==> src/rtl/fc_pkg.sv <==
// fc_pkg: shared definitions for the fully-connected layer datapath and the
// downstream argmax comparator.
//   - default widths (DEF_DATA_W, DEF_FRAC_W, DEF_N_OUT)
//   - acc_w():  accumulator width that cannot overflow over n_in products
//   - addr_w(): address width for an n-entry port (never zero)
//   - fc_state_e: engine FSM state encoding
//   - SAT_MAX / SAT_MIN: score saturation limits at the default width
package fc_pkg;

  localparam int DEF_DATA_W = 16;
  localparam int DEF_FRAC_W = 11;
  localparam int DEF_N_OUT  = 10;

  localparam logic signed [DEF_DATA_W-1:0] SAT_MAX = 16'sh7FFF;
  localparam logic signed [DEF_DATA_W-1:0] SAT_MIN = 16'sh8000;

  // Full product is 2*data_w bits; clog2(n_in) growth for the sum, plus one
  // spare bit so the signed extremes never wrap.
  function automatic int acc_w(input int n_in, input int data_w);
    return 2 * data_w + $clog2(n_in) + 1;
  endfunction

  // A one-entry memory still needs a 1-bit address port.
  function automatic int addr_w(input int n);
    return (n > 1) ? $clog2(n) : 1;
  endfunction

  typedef enum logic [1:0] {
    ST_IDLE  = 2'd0,
    ST_MAC   = 2'd1,
    ST_FINAL = 2'd2,
    ST_DONE  = 2'd3
  } fc_state_e;

endpackage

==> src/rtl/fc_layer_engine_if.sv <==
// fc_layer_engine_if: control, memory read ports and score bus of the
// fully-connected layer engine.
//   master : host/memory side (drives enable and read data)
//   slave  : engine side (drives addresses, busy, done, out_vec)
// Read data is expected one cycle after the matching address.
interface fc_layer_engine_if
  import fc_pkg::*;
#(
  parameter int N_IN   = 84,
  parameter int N_OUT  = DEF_N_OUT,
  parameter int DATA_W = DEF_DATA_W
) ();

  localparam int FAW = addr_w(N_IN);
  localparam int WAW = addr_w(N_IN * N_OUT);
  localparam int BAW = addr_w(N_OUT);

  logic                      enable;
  logic                      busy;
  logic                      done;
  logic [N_OUT*DATA_W-1:0]   out_vec;
  logic [FAW-1:0]            feat_addr;
  logic [DATA_W-1:0]         feat_data;
  logic [WAW-1:0]            w_addr;
  logic [DATA_W-1:0]         w_data;
  logic [BAW-1:0]            b_addr;
  logic [DATA_W-1:0]         b_data;

  modport master (
    output enable, feat_data, w_data, b_data,
    input  busy, done, out_vec, feat_addr, w_addr, b_addr
  );

  modport slave (
    input  enable, feat_data, w_data, b_data,
    output busy, done, out_vec, feat_addr, w_addr, b_addr
  );

endinterface

==> src/rtl/fc_requant.sv <==
// fc_requant: converts a wide MAC accumulator into a DATA_W score.
//   i_acc   : signed accumulator, FRAC_W*2 fractional bits
//   i_bias  : signed bias, FRAC_W fractional bits
//   o_score : floor((acc + bias<<FRAC_W) / 2^FRAC_W), saturated to DATA_W
// Purely combinational; shared with the earlier FC layers.
module fc_requant
  import fc_pkg::*;
#(
  parameter int DATA_W = DEF_DATA_W,
  parameter int FRAC_W = DEF_FRAC_W,
  parameter int ACC_W  = acc_w(84, DEF_DATA_W)
) (
  input  logic signed [ACC_W-1:0]  i_acc,
  input  logic signed [DATA_W-1:0] i_bias,
  output logic signed [DATA_W-1:0] o_score
);

  // One extra bit so adding the aligned bias cannot wrap.
  localparam int SW = ACC_W + 1;
  localparam logic signed [SW-1:0] MAXV = SW'((64'sd1 <<< (DATA_W - 1)) - 64'sd1);
  localparam logic signed [SW-1:0] MINV = ~MAXV;

  logic signed [SW-1:0] w_acc_ext;
  logic signed [SW-1:0] w_bias_ext;
  logic signed [SW-1:0] w_sum;
  logic signed [SW-1:0] w_shr;

  assign w_acc_ext  = {i_acc[ACC_W-1], i_acc};
  assign w_bias_ext = {{(SW-DATA_W){i_bias[DATA_W-1]}}, i_bias} <<< FRAC_W;
  assign w_sum      = w_acc_ext + w_bias_ext;
  // Arithmetic shift floors toward -inf; no rounding is intended.
  assign w_shr      = w_sum >>> FRAC_W;

  always_comb begin
    o_score = w_shr[DATA_W-1:0];
    if (w_shr > MAXV)      o_score = MAXV[DATA_W-1:0];
    else if (w_shr < MINV) o_score = MINV[DATA_W-1:0];
  end

endmodule

==> src/rtl/fc_layer_engine.sv <==
// fc_layer_engine: final fully-connected layer, one time-multiplexed MAC.
//   clk, reset : rising-edge clock, synchronous active-high reset
//   bus.enable : start request, only looked at in IDLE
//   bus.*_addr / bus.*_data : feature, weight (j*N_IN+i) and bias (j) reads,
//                data one cycle after address
//   bus.out_vec: out[j] at [j*DATA_W +: DATA_W], held until overwritten
//   bus.busy   : high while neurons are being computed
//   bus.done   : one-cycle pulse once every score is written
// Per neuron: N_IN+1 MAC cycles (address i on cycle i, product i folded in on
// cycle i+1) then one FINAL cycle that requantises into out[j].
module fc_layer_engine
  import fc_pkg::*;
#(
  parameter int N_IN   = 84,
  parameter int N_OUT  = DEF_N_OUT,
  parameter int DATA_W = DEF_DATA_W,
  parameter int FRAC_W = DEF_FRAC_W
) (
  input  logic               clk,
  input  logic               reset,
  fc_layer_engine_if.slave   bus
);

  localparam int ACC_W = acc_w(N_IN, DATA_W);
  localparam int FAW   = addr_w(N_IN);
  localparam int WAW   = addr_w(N_IN * N_OUT);
  localparam int BAW   = addr_w(N_OUT);
  localparam int CW    = $clog2(N_IN + 1);

  localparam logic [CW-1:0]  C_LAST      = CW'(N_IN);
  localparam logic [CW-1:0]  C_ADDR_LAST = CW'(N_IN - 1);
  localparam logic [BAW-1:0] J_LAST      = BAW'(N_OUT - 1);

  fc_state_e r_state, w_state_nxt;

  logic [CW-1:0]                   r_cyc;       // MAC cycle within neuron
  logic signed [ACC_W-1:0]         r_acc;
  logic [FAW-1:0]                  r_feat_addr;
  logic [WAW-1:0]                  r_w_addr;
  logic [BAW-1:0]                  r_b_addr;    // doubles as neuron index j
  logic [N_OUT-1:0][DATA_W-1:0]    r_out;

  logic signed [2*DATA_W-1:0]      w_prod;
  logic signed [ACC_W-1:0]         w_prod_ext;
  logic signed [DATA_W-1:0]        w_score;

  assign w_prod     = $signed(bus.feat_data) * $signed(bus.w_data);
  assign w_prod_ext = {{(ACC_W-2*DATA_W){w_prod[2*DATA_W-1]}}, w_prod};

  fc_requant #(
    .DATA_W (DATA_W),
    .FRAC_W (FRAC_W),
    .ACC_W  (ACC_W)
  ) u_requant (
    .i_acc   (r_acc),
    .i_bias  ($signed(bus.b_data)),
    .o_score (w_score)
  );

  // State register
  always_ff @(posedge clk) begin
    if (reset) r_state <= ST_IDLE;
    else       r_state <= w_state_nxt;
  end

  // Next-state logic
  always_comb begin
    w_state_nxt = r_state;
    case (r_state)
      ST_IDLE:  if (bus.enable) w_state_nxt = ST_MAC;
      ST_MAC:   if (r_cyc == C_LAST) w_state_nxt = ST_FINAL;
      ST_FINAL: w_state_nxt = (r_b_addr == J_LAST) ? ST_DONE : ST_MAC;
      ST_DONE:  w_state_nxt = ST_IDLE;
      default:  w_state_nxt = ST_IDLE;
    endcase
  end

  // Outputs decoded from state
  always_comb begin
    bus.busy = (r_state == ST_MAC) || (r_state == ST_FINAL);
    bus.done = (r_state == ST_DONE);
  end

  // Datapath. Addresses are registered one cycle ahead of use, so the values
  // for cycle 0 of a neuron are loaded on the edge that enters MAC.
  always_ff @(posedge clk) begin
    if (reset) begin
      r_cyc       <= '0;
      r_acc       <= '0;
      r_feat_addr <= '0;
      r_w_addr    <= '0;
      r_b_addr    <= '0;
      r_out       <= '0;
    end else begin
      case (r_state)
        ST_IDLE: begin
          if (bus.enable) begin
            r_cyc       <= '0;
            r_acc       <= '0;
            r_feat_addr <= '0;
            r_w_addr    <= '0;
            r_b_addr    <= '0;
          end
        end
        ST_MAC: begin
          r_cyc <= r_cyc + 1'b1;
          // Cycle 0 has no data yet; cycles 1..N_IN carry products 0..N_IN-1.
          if (r_cyc != '0) r_acc <= r_acc + w_prod_ext;
          if (r_cyc < C_ADDR_LAST) begin
            r_feat_addr <= FAW'(r_cyc + 1'b1);
            r_w_addr    <= r_w_addr + 1'b1;
          end
        end
        ST_FINAL: begin
          r_out[r_b_addr] <= w_score;
          if (r_b_addr != J_LAST) begin
            r_cyc       <= '0;
            r_acc       <= '0;
            r_feat_addr <= '0;
            r_w_addr    <= r_w_addr + 1'b1;  // rolls onto (j+1)*N_IN
            r_b_addr    <= r_b_addr + 1'b1;
          end
        end
        default: ;
      endcase
    end
  end

  assign bus.feat_addr = r_feat_addr;
  assign bus.w_addr    = r_w_addr;
  assign bus.b_addr    = r_b_addr;
  assign bus.out_vec   = r_out;

endmodule
==> src/flat_wrapper.sv <==
// flat-port wrapper written by rule: the top's interface ports become plain ports
module fc_layer_engine_flat import fc_pkg::*;
#(
  parameter int N_IN   = 84,
  parameter int N_OUT  = DEF_N_OUT,
  parameter int DATA_W = DEF_DATA_W,
  parameter int FRAC_W = DEF_FRAC_W
)
  (clk, reset, bus_enable, bus_feat_data, bus_w_data, bus_b_data, bus_busy, bus_done, bus_out_vec, bus_feat_addr, bus_w_addr, bus_b_addr);
  fc_layer_engine_if #(.N_IN(N_IN), .N_OUT(N_OUT), .DATA_W(DATA_W)) bus_i ();
  input  logic clk;
  input  logic reset;
  input wire logic [$bits(bus_i.enable)-1:0] bus_enable;
  input wire logic [$bits(bus_i.feat_data)-1:0] bus_feat_data;
  input wire logic [$bits(bus_i.w_data)-1:0] bus_w_data;
  input wire logic [$bits(bus_i.b_data)-1:0] bus_b_data;
  output wire logic [$bits(bus_i.busy)-1:0] bus_busy;
  output wire logic [$bits(bus_i.done)-1:0] bus_done;
  output wire logic [$bits(bus_i.out_vec)-1:0] bus_out_vec;
  output wire logic [$bits(bus_i.feat_addr)-1:0] bus_feat_addr;
  output wire logic [$bits(bus_i.w_addr)-1:0] bus_w_addr;
  output wire logic [$bits(bus_i.b_addr)-1:0] bus_b_addr;
  assign bus_i.enable = bus_enable;
  assign bus_i.feat_data = bus_feat_data;
  assign bus_i.w_data = bus_w_data;
  assign bus_i.b_data = bus_b_data;
  assign bus_busy = bus_i.busy;
  assign bus_done = bus_i.done;
  assign bus_out_vec = bus_i.out_vec;
  assign bus_feat_addr = bus_i.feat_addr;
  assign bus_w_addr = bus_i.w_addr;
  assign bus_b_addr = bus_i.b_addr;
  fc_layer_engine #(.N_IN(N_IN), .N_OUT(N_OUT), .DATA_W(DATA_W), .FRAC_W(FRAC_W)) u_core (.clk(clk), .reset(reset), .bus(bus_i));
endmodule
==> config.mk <==
export PLATFORM = ihp-sg13g2
export DESIGN_NAME = fc_layer_engine_flat
export DESIGN_NICKNAME = d
export VERILOG_FILES = /design/src/rtl/fc_pkg.sv /design/src/rtl/fc_layer_engine_if.sv /design/src/rtl/fc_requant.sv /design/src/rtl/fc_layer_engine.sv /design/src/flat_wrapper.sv
export SDC_FILE = /design/constraint.sdc
export NUM_CORES = 1
export LEC_CHECK = 0
export ABC_AREA = 1
export BUFFER_PORTS_ARGS = -buffer_cell sg13g2_buf_4
export CAP_MARGIN = 20
export CORE_UTILIZATION = 31
export CTS_BUF_LIST = sg13g2_buf_8 sg13g2_buf_16
export CTS_CLUSTER_SIZE = 5
export DETAILED_ROUTE_END_ITERATION = 16
export MAX_ROUTING_LAYER = Metal4
export PLACE_DENSITY_LB_ADDON = 0.25
export SYNTH_ARGS = -nofsm -noshare
export SYNTH_HDL_FRONTEND = slang
export SYNTH_SLANG_ARGS = --single-unit
==> constraint.sdc <==
create_clock -name clk -period 4.5 [get_ports clk]
set_clock_uncertainty 0.05 [all_clocks]
set_input_delay 0 -clock clk [delete_from_list [all_inputs] [get_ports clk]]
set_output_delay 0 -clock clk [all_outputs]
set_load 0.005 [all_outputs]
==> reports/qor.txt, run 1 <==
Critical Path Sink: u_core.bus.out_vec[76]
cell family contributing the most delay on the critical path: compound AO/OA/AOI/OAI gates
share of final-layout standard cells stronger than drive strength 1: 12.3%
cell depth of the worst setup path: 32
number of diodes: 0
Residual DRC: 0
maximum buffer depth of the clock tree: 3
syn avg cell area: 12.3 um2
Total Die Area: 177000 um2
last weighted congestion value of the routability-driven placer: 0.615
Leak Pwr: 6190 nW
drt initial violations: 899
number of max-fanout violations in the final report: 0
power density relative to cell area: 334 nW/um2
worst slack after detailed placement: 0.325 ns
Hold WC Path Type: input port to flop
max-cap viol count: 0
delay of the slowest cell on the worst path: 0.35 ns
largest cells by area after synthesis: sg13g2_dfrbpq_1, sg13g2_xnor2_1, sg13g2_a21oi_1, sg13g2_nand2_1, sg13g2_xor2_1
remaining global-route overflow: 0
critical path peak fanout: 6
cell repeated most along the worst path: sg13g2_o21ai_1
count of mapped cells out of synthesis: 3748
fillers: 9812
relative slew slack: 61.5%
DPL Wire Length: 87900 um
worst reg2reg path startpoint: u_core.r_acc[12]
ANT nets after route: 0
Die Width: 421 um
worst voltage drop across the vdd grid: 24.2 mV
combinational power share: 68.1%
result of the run: completed
number of buffers added by the clock tree synthesis step: 55
first-pass GRT wire length: 156000 um
final worst setup slack: 0.420 ns
synthesized flop and latch total: 230
via count of the first global-routing pass: 24200
Syn-to-layout area delta: 12.8%
cell-internal power: 9.84 mW
number of warning messages in the yosys log: 1
Worst Setup End Kind: flop
Synth cell types: 38
area leader, netlist: sg13g2_dfrbpq_1
CTS tree: built
height of the die: 421 um
H-tree depth reported by CTS: 3
vias per std cell: 5.47
total number of nets in the final design: 4297
critical path arrival: 4.16 ns
Design Area, Final: 52200 um2
proportion of power drawn by flip-flops and latches: 16.9%
fraction of power consumed by the clock network: 15.0%
clk slew on worst S/H paths: 0.02 ns
number of max-slew violations in the final report: 0
net switching share of the total power: 43.6%
aggregate global-route resource usage: 10.1%
fmax: 245 MHz
slew at the pin closest to its max-slew limit: 0.965 ns
Worst Path Required: 4.58 ns
RSZ-0062 raised after global routing: yes
worst setup path start: u_core.r_acc[12]
later-pin clock latency in the skew report: 0.27 ns
capturing point of the worst reg2reg path: u_core.bus.out_vec[76]
final count of hold timing violations: 0
standard-cell rows: 101
starting density of the core: 31.4%
total routed wirelength: 102000 um
crit share post-route: 90.7%
share of Yosys cell area claimed by the top area cell type: 24.4%
I/O pins: 234
primary flip-flop cell chosen by synthesis mapping: sg13g2_dfrbpq_1
switching power of the nets: 7.60 mW
post-synth design cell area: 46300 um2
count of vias placed by the detailed router: 23200
Worst setup SP type: flop
number of antenna violations at the first check in global routing: 0
category of the most critical setup path: flop to flop
combined buffer and inverter count along the critical path: 2
endpoints failing setup: 0
cell depth of the worst flop-to-flop path: 32
placed cell areas: 49500 um2
number of I/O port buffers: 233
pin count of the biggest net entering global routing: 9
routed wire length per instance: 24.0 um
DRT Pass-1 Iters: 5
number of tap cells inserted: 0
cell chosen for the clock root: sg13g2_buf_16
flop2flop setup slack: 0.42 ns
Final Critical Period: 4.08 ns
critical path's slowest cell: sg13g2_a21oi_1
sequential cell area fraction in the yosys report: 24.4%
area inside the core boundary: 147000 um2
Clock Sinks: 230
-- sequential cells by signal, indices dropped and copies added, names as in the netlist --
name,flops
u_core.bus.b_addr,4
u_core.bus.feat_addr,7
u_core.bus.out_vec,160
u_core.bus.w_addr,10
u_core.r_acc,40
u_core.r_cyc,7
u_core.r_state,2
-- cells by family after synthesis --
kind of cell	share of synthesized area (%)
compound gates	16.8
xor+xnor	20.8
buf+inv	11.0
flops	24.4
mux	0.0392
other cells	0.0157
simple gates	26.9
-- per-stage QoR --
stage	utilization, %	total power, mW	setup TNS (ns)	hold WS (ns)	std cells
2_1_floorplan	-	13.4	0	0.0698	3977
3_3_place_gp	33.6	14.8	0	0.191	4187
3_5_place_dp	33.6	14.9	0	0.193	4187
4_1_cts	35.4	17.5	0	0.144	4246
5_1_grt	35.4	19.0	-0.0178	0.175	4246
6_report	35.4	17.4	0	0.137	4246
-- routing by layer --
metal   wire (um)  GRT usage [%]
Metal2      48700           15.6
Metal3      52100           13.8
Metal4       1000              0
Metal5          0              -
-- power groups by stage --
stage	sequential (mW)	combinational (mW)	clock (mW)
2_1_floorplan	2.93	10.5	0
3_3_place_gp	2.98	11.8	0
3_5_place_dp	2.98	11.9	0
4_1_cts	2.96	11.9	2.62
5_1_grt	2.97	13.4	2.71
6_report	2.95	11.9	2.61
-- worst reg2reg max path: cells and delay by family, from the launching register on --
kind	cells	stage delay (ns)
AO/OA/AOI/OAI	17	2.27
XOR/XNOR	2	0.26
flip-flops	1	0.21
AND/OR/NAND/NOR	11	0.84
buffers and inverters	2	0.30
-- layout make-up --
| class | instances | area, um2 | share of cell area, % |
|---|---|---|---|
| multi-input cells | 2964 | 29900 | 57.3 |
| flip-flops and latches | 230 | 11300 | 21.6 |
| repair buffers | 445 | 4960 | 9.51 |
| clock buffers | 57 | 2590 | 4.96 |
| inverters | 320 | 1780 | 3.41 |
| tie cells | 230 | 1670 | 3.20 |
-- worst min path at each step --
stage / startpoint / to / slack, ns / cells after the start
final: bus_b_data[0] / u_core.bus.out_vec[144] / 0.14 / 4
after global placement: u_core.bus.out_vec[109] / bus_out_vec[109] / 0.19 / 1
after detailed placement: u_core.bus.out_vec[79] / bus_out_vec[79] / 0.19 / 1
after floorplan: reset / u_core.r_acc[0] / 0.07 / 2
after global routing: bus_b_data[8] / u_core.bus.out_vec[8] / 0.17 / 6
after CTS: bus_b_data[8] / u_core.bus.out_vec[152] / 0.14 / 6
-- repair_timing --
item | 4_1_cts | 5_1_grt
setup buffers | 0 | 0
resized for setup | 0 | 9
hold buffers | 2 | 0
endpoints found under the hold margin | 7 | 0
endpoints found under the setup margin | 0 | 58
-- cells in the final DEF (no fill, tap or decap), types with 14 or more instances in the layout --
master,Yosys,layout
sg13g2_a21o_1,62,62
sg13g2_a21oi_1,442,442
sg13g2_a21oi_2,22,22
sg13g2_and2_1,68,68
sg13g2_buf_1,123,196
sg13g2_buf_16,16,57
sg13g2_buf_2,19,14
sg13g2_buf_4,29,233
sg13g2_dfrbpq_1,230,230
sg13g2_inv_1,301,301
sg13g2_inv_2,18,18
sg13g2_nand2_1,551,551
sg13g2_nand2_2,146,146
sg13g2_nand2b_1,94,94
sg13g2_nand3_1,146,146
sg13g2_nor2_1,240,240
sg13g2_nor2_2,14,14
sg13g2_nor2b_1,135,135
sg13g2_nor3_1,36,36
sg13g2_o21ai_1,276,276
sg13g2_tiehi,1,230
sg13g2_xnor2_1,408,408
sg13g2_xor2_1,256,256
-- Yosys cell counts (62+ instances only) --
| cell type | number |
|---|---|
| sg13g2_nor2_1 | 240 |
| sg13g2_nand3_1 | 146 |
| sg13g2_buf_1 | 123 |
| sg13g2_inv_1 | 301 |
| sg13g2_nand2_2 | 146 |
| sg13g2_nand2b_1 | 94 |
| sg13g2_a21oi_1 | 442 |
| sg13g2_nor2b_1 | 135 |
| sg13g2_dfrbpq_1 | 230 |
| sg13g2_xnor2_1 | 408 |
| sg13g2_xor2_1 | 256 |
| sg13g2_o21ai_1 | 276 |
| sg13g2_and2_1 | 68 |
| sg13g2_nand2_1 | 551 |
| sg13g2_a21o_1 | 62 |
Note: power is estimated with default switching activity, not from simulation.
==> run 2, diff against run 1 <==
CORE_UTILIZATION = 60   (was 31)
==> run 2 against run 1 <==
Maximum frequency grew 1.2%. Die area shrank 45%. Clock power shrank 8.4%. Wire length shrank 9.0%. Global-route usage grew 6.8 points. Combinational power is essentially flat. Design area shrank 0.21%. Core utilization grew 33 points. Critical path type unchanged. Largest cell class unchanged.
==> reports/qor.txt, run 2 (same netlist as run 1, synthesis figures left out) <==
result of the run: completed
Clock Sinks: 230 (unchanged)
critical path arrival: 4.16 ns (about the same)
cell family contributing the most delay on the critical path: compound AO/OA/AOI/OAI gates
starting density of the core: 60.5% (+29 points)
Syn-to-layout area delta: 12.5%
Final Critical Period: 4.03 ns (-0.0468 ns)
crit share post-route: 89.6% (-1.0 points)
Residual DRC: 0 (unchanged)
Total Die Area: 97800 um2 (-45%)
slew at the pin closest to its max-slew limit: 0.619 ns (-0.346 ns)
combinational power share: 69.1% (+1.0 points)
total area of sequential cells: 11300 um2 (unchanged)
DPL Wire Length: 77500 um (-12%)
maximum buffer depth of the clock tree: 3 (unchanged)
Leak Pwr: 1820 nW (-71%)
power density relative to cell area: 333 nW/um2 (-0.56%)
fmax: 248 MHz (+1.2%)
Hold WC Path Type: input port to flop
DRT Pass-1 Iters: 4 (-1)
I/O pins: 234 (unchanged)
number of tap cells inserted: 0 (unchanged)
via count of the first global-routing pass: 23300 (-3.8%)
max-cap viol count: 0 (unchanged)
clk slew on worst S/H paths: 0.02 ns (about the same)
height of the die: 313 um (-26%)
delay of the slowest cell on the worst path: 0.22 ns (-0.13 ns)
Die Width: 313 um (-26%)
category of the most critical setup path: flop to flop
count of vias placed by the detailed router: 23800 (+2.5%)
number of max-fanout violations in the final report: 0 (unchanged)
worst voltage drop across the vdd grid: 46.6 mV (+93%)
share of final-layout standard cells stronger than drive strength 1: 12.3% (-0.082 points)
standard-cell rows: 73 (-28%)
commonest non-fill, non-tap cell in the layout: sg13g2_nand2_1
CTS tree: built
drt initial violations: 1298 (+44%)
aggregate global-route resource usage: 16.9% (+6.8 points)
fraction of power consumed by the clock network: 13.8% (-1.2 points)
switching power of the nets: 7.61 mW (+0.13%)
endpoints failing setup: 0 (unchanged)
final count of hold timing violations: 0 (unchanged)
post-layout instance count excluding filler cells: 4258 (+0.28%)
pin count of the biggest net entering global routing: 9 (unchanged)
number of antenna violations at the first check in global routing: 0 (unchanged)
H-tree depth reported by CTS: 3 (unchanged)
ANT nets after route: 0 (unchanged)
number of diodes: 0 (unchanged)
Largest register FFs: 160 (unchanged)
vias per std cell: 5.59 (+2.2%)
number of I/O port buffers: 233 (unchanged)
total number of nets in the final design: 4309 (+0.28%)
Final Total Pwr: 17.3 mW (-0.77%)
cell-internal power: 9.70 mW (-1.4%)
later-pin clock latency in the skew report: 0.31 ns (+0.04 ns)
first-pass GRT wire length: 147000 um (-5.7%)
proportion of power drawn by flip-flops and latches: 17.1% (+0.2 points)
Worst Setup End Kind: flop
number of buffers added by the clock tree synthesis step: 55 (unchanged)
critical path's slowest cell: sg13g2_dfrbpq_1
net switching share of the total power: 44.0% (+0.40 points)
routed wire length per instance: 21.8 um (-9.2%)
critical path peak fanout: 8 (+2)
relative slew slack: 75.3% (+14 points)
area inside the core boundary: 76400 um2 (-48%)
last weighted congestion value of the routability-driven placer: 0.599 (-2.6%)
fillers: 4003 (-59%)
combined buffer and inverter count along the critical path: 3 (+1)
number of max-slew violations in the final report: 0 (unchanged)
dpl cells: 4187 (unchanged)
Multi-input gate area: 29900 um2 (about the same)
most frequent cells in the layout: sg13g2_nand2_1, sg13g2_a21oi_1, sg13g2_xnor2_1, sg13g2_inv_1, sg13g2_o21ai_1
remaining global-route overflow: 0 (unchanged)
Worst setup SP type: flop
worst hold-check slack: 0.0412 ns (-0.0957 ns)
total routed wirelength: 92700 um (-9.0%)
cell chosen for the clock root: sg13g2_buf_8
Worst Path Required: 4.63 ns (+0.05 ns)
==> run 2: cell count changes in the layout (fill, tap and decap cells not counted) <==
| cell | before | now |
|---|---|---|
| sg13g2_buf_8 | 0 | 9 |
| sg13g2_buf_16 | 57 | 48 |
| sg13g2_buf_2 | 14 | 11 |
| sg13g2_nand2_2 | 146 | 147 |
| sg13g2_nand2_1 | 551 | 550 |
| sg13g2_buf_1 | 196 | 211 |
==> run 2: area by class of cell <==
type	instances	area share [%]
multi-input cells	2964	57.5
flip-flops and latches	230	21.6
repair buffers	457	9.69
clock buffers	57	4.59
inverters	320	3.42
tie cells	230	3.21
==> run 2: final timing paths <==
path / from / to / slack [ns] / cells after the start
worst max-delay path: u_core.r_acc[12] / u_core.bus.out_vec[18] / 0.47 / 36
worst min-delay path: bus_b_data[0] / u_core.bus.out_vec[0] / 0.04 / 4
worst max register to register: u_core.r_acc[12] / u_core.bus.out_vec[18] / 0.47 / 36
worst min register to register: u_core.bus.feat_addr[5] / u_core.bus.feat_addr[5] / 0.24 / 2
==> run 2: layer usage <==
metal	track usage (%)	routed length, um
Metal5	-	0
Metal4	0.278	3750
Metal3	19.9	41500
Metal2	29.7	47500
==> run 2: power groups by stage <==
stage | combinational, mW | sequential (mW) | clock [mW]
after global routing | 13.3 | 2.96 | 2.47
after CTS | 11.9 | 2.95 | 2.39
after global placement | 11.6 | 2.97 | 0
final | 12.0 | 2.95 | 2.39
after floorplan | 10.5 | 2.93 | 0
after detailed placement | 11.8 | 2.97 | 0
==> run 2: through the flow <==
step                utilization [%]  area [um2]  setup TNS [ns]  setup slack, ns
floorplan                         -       47900               0             1.10
detailed placement             64.8       49500               0            0.326
finish                         68.1       52100               0            0.467
global placement               64.8       49500               0            0.426
CTS                            68.0       52000               0            0.271
global route                   68.1       52100        -0.00919         -0.00550
==> run 2: tightest hold or removal path, delay by kind of cell <==
kind	cells	cell delay, ns
xor gates and xnor gates	1	0.08
AOI/OAI and AO/OA	2	0.23
buffers and inverters	1	0.06
==> run 2: timing repair <==
item                                   4_1_cts  5_1_grt
hold buffers                                 2        0
setup endpoints to repair                    0      112
setup buffers                                0       12
endpoints found under the hold margin       10        0
gates resized for setup                      0        8
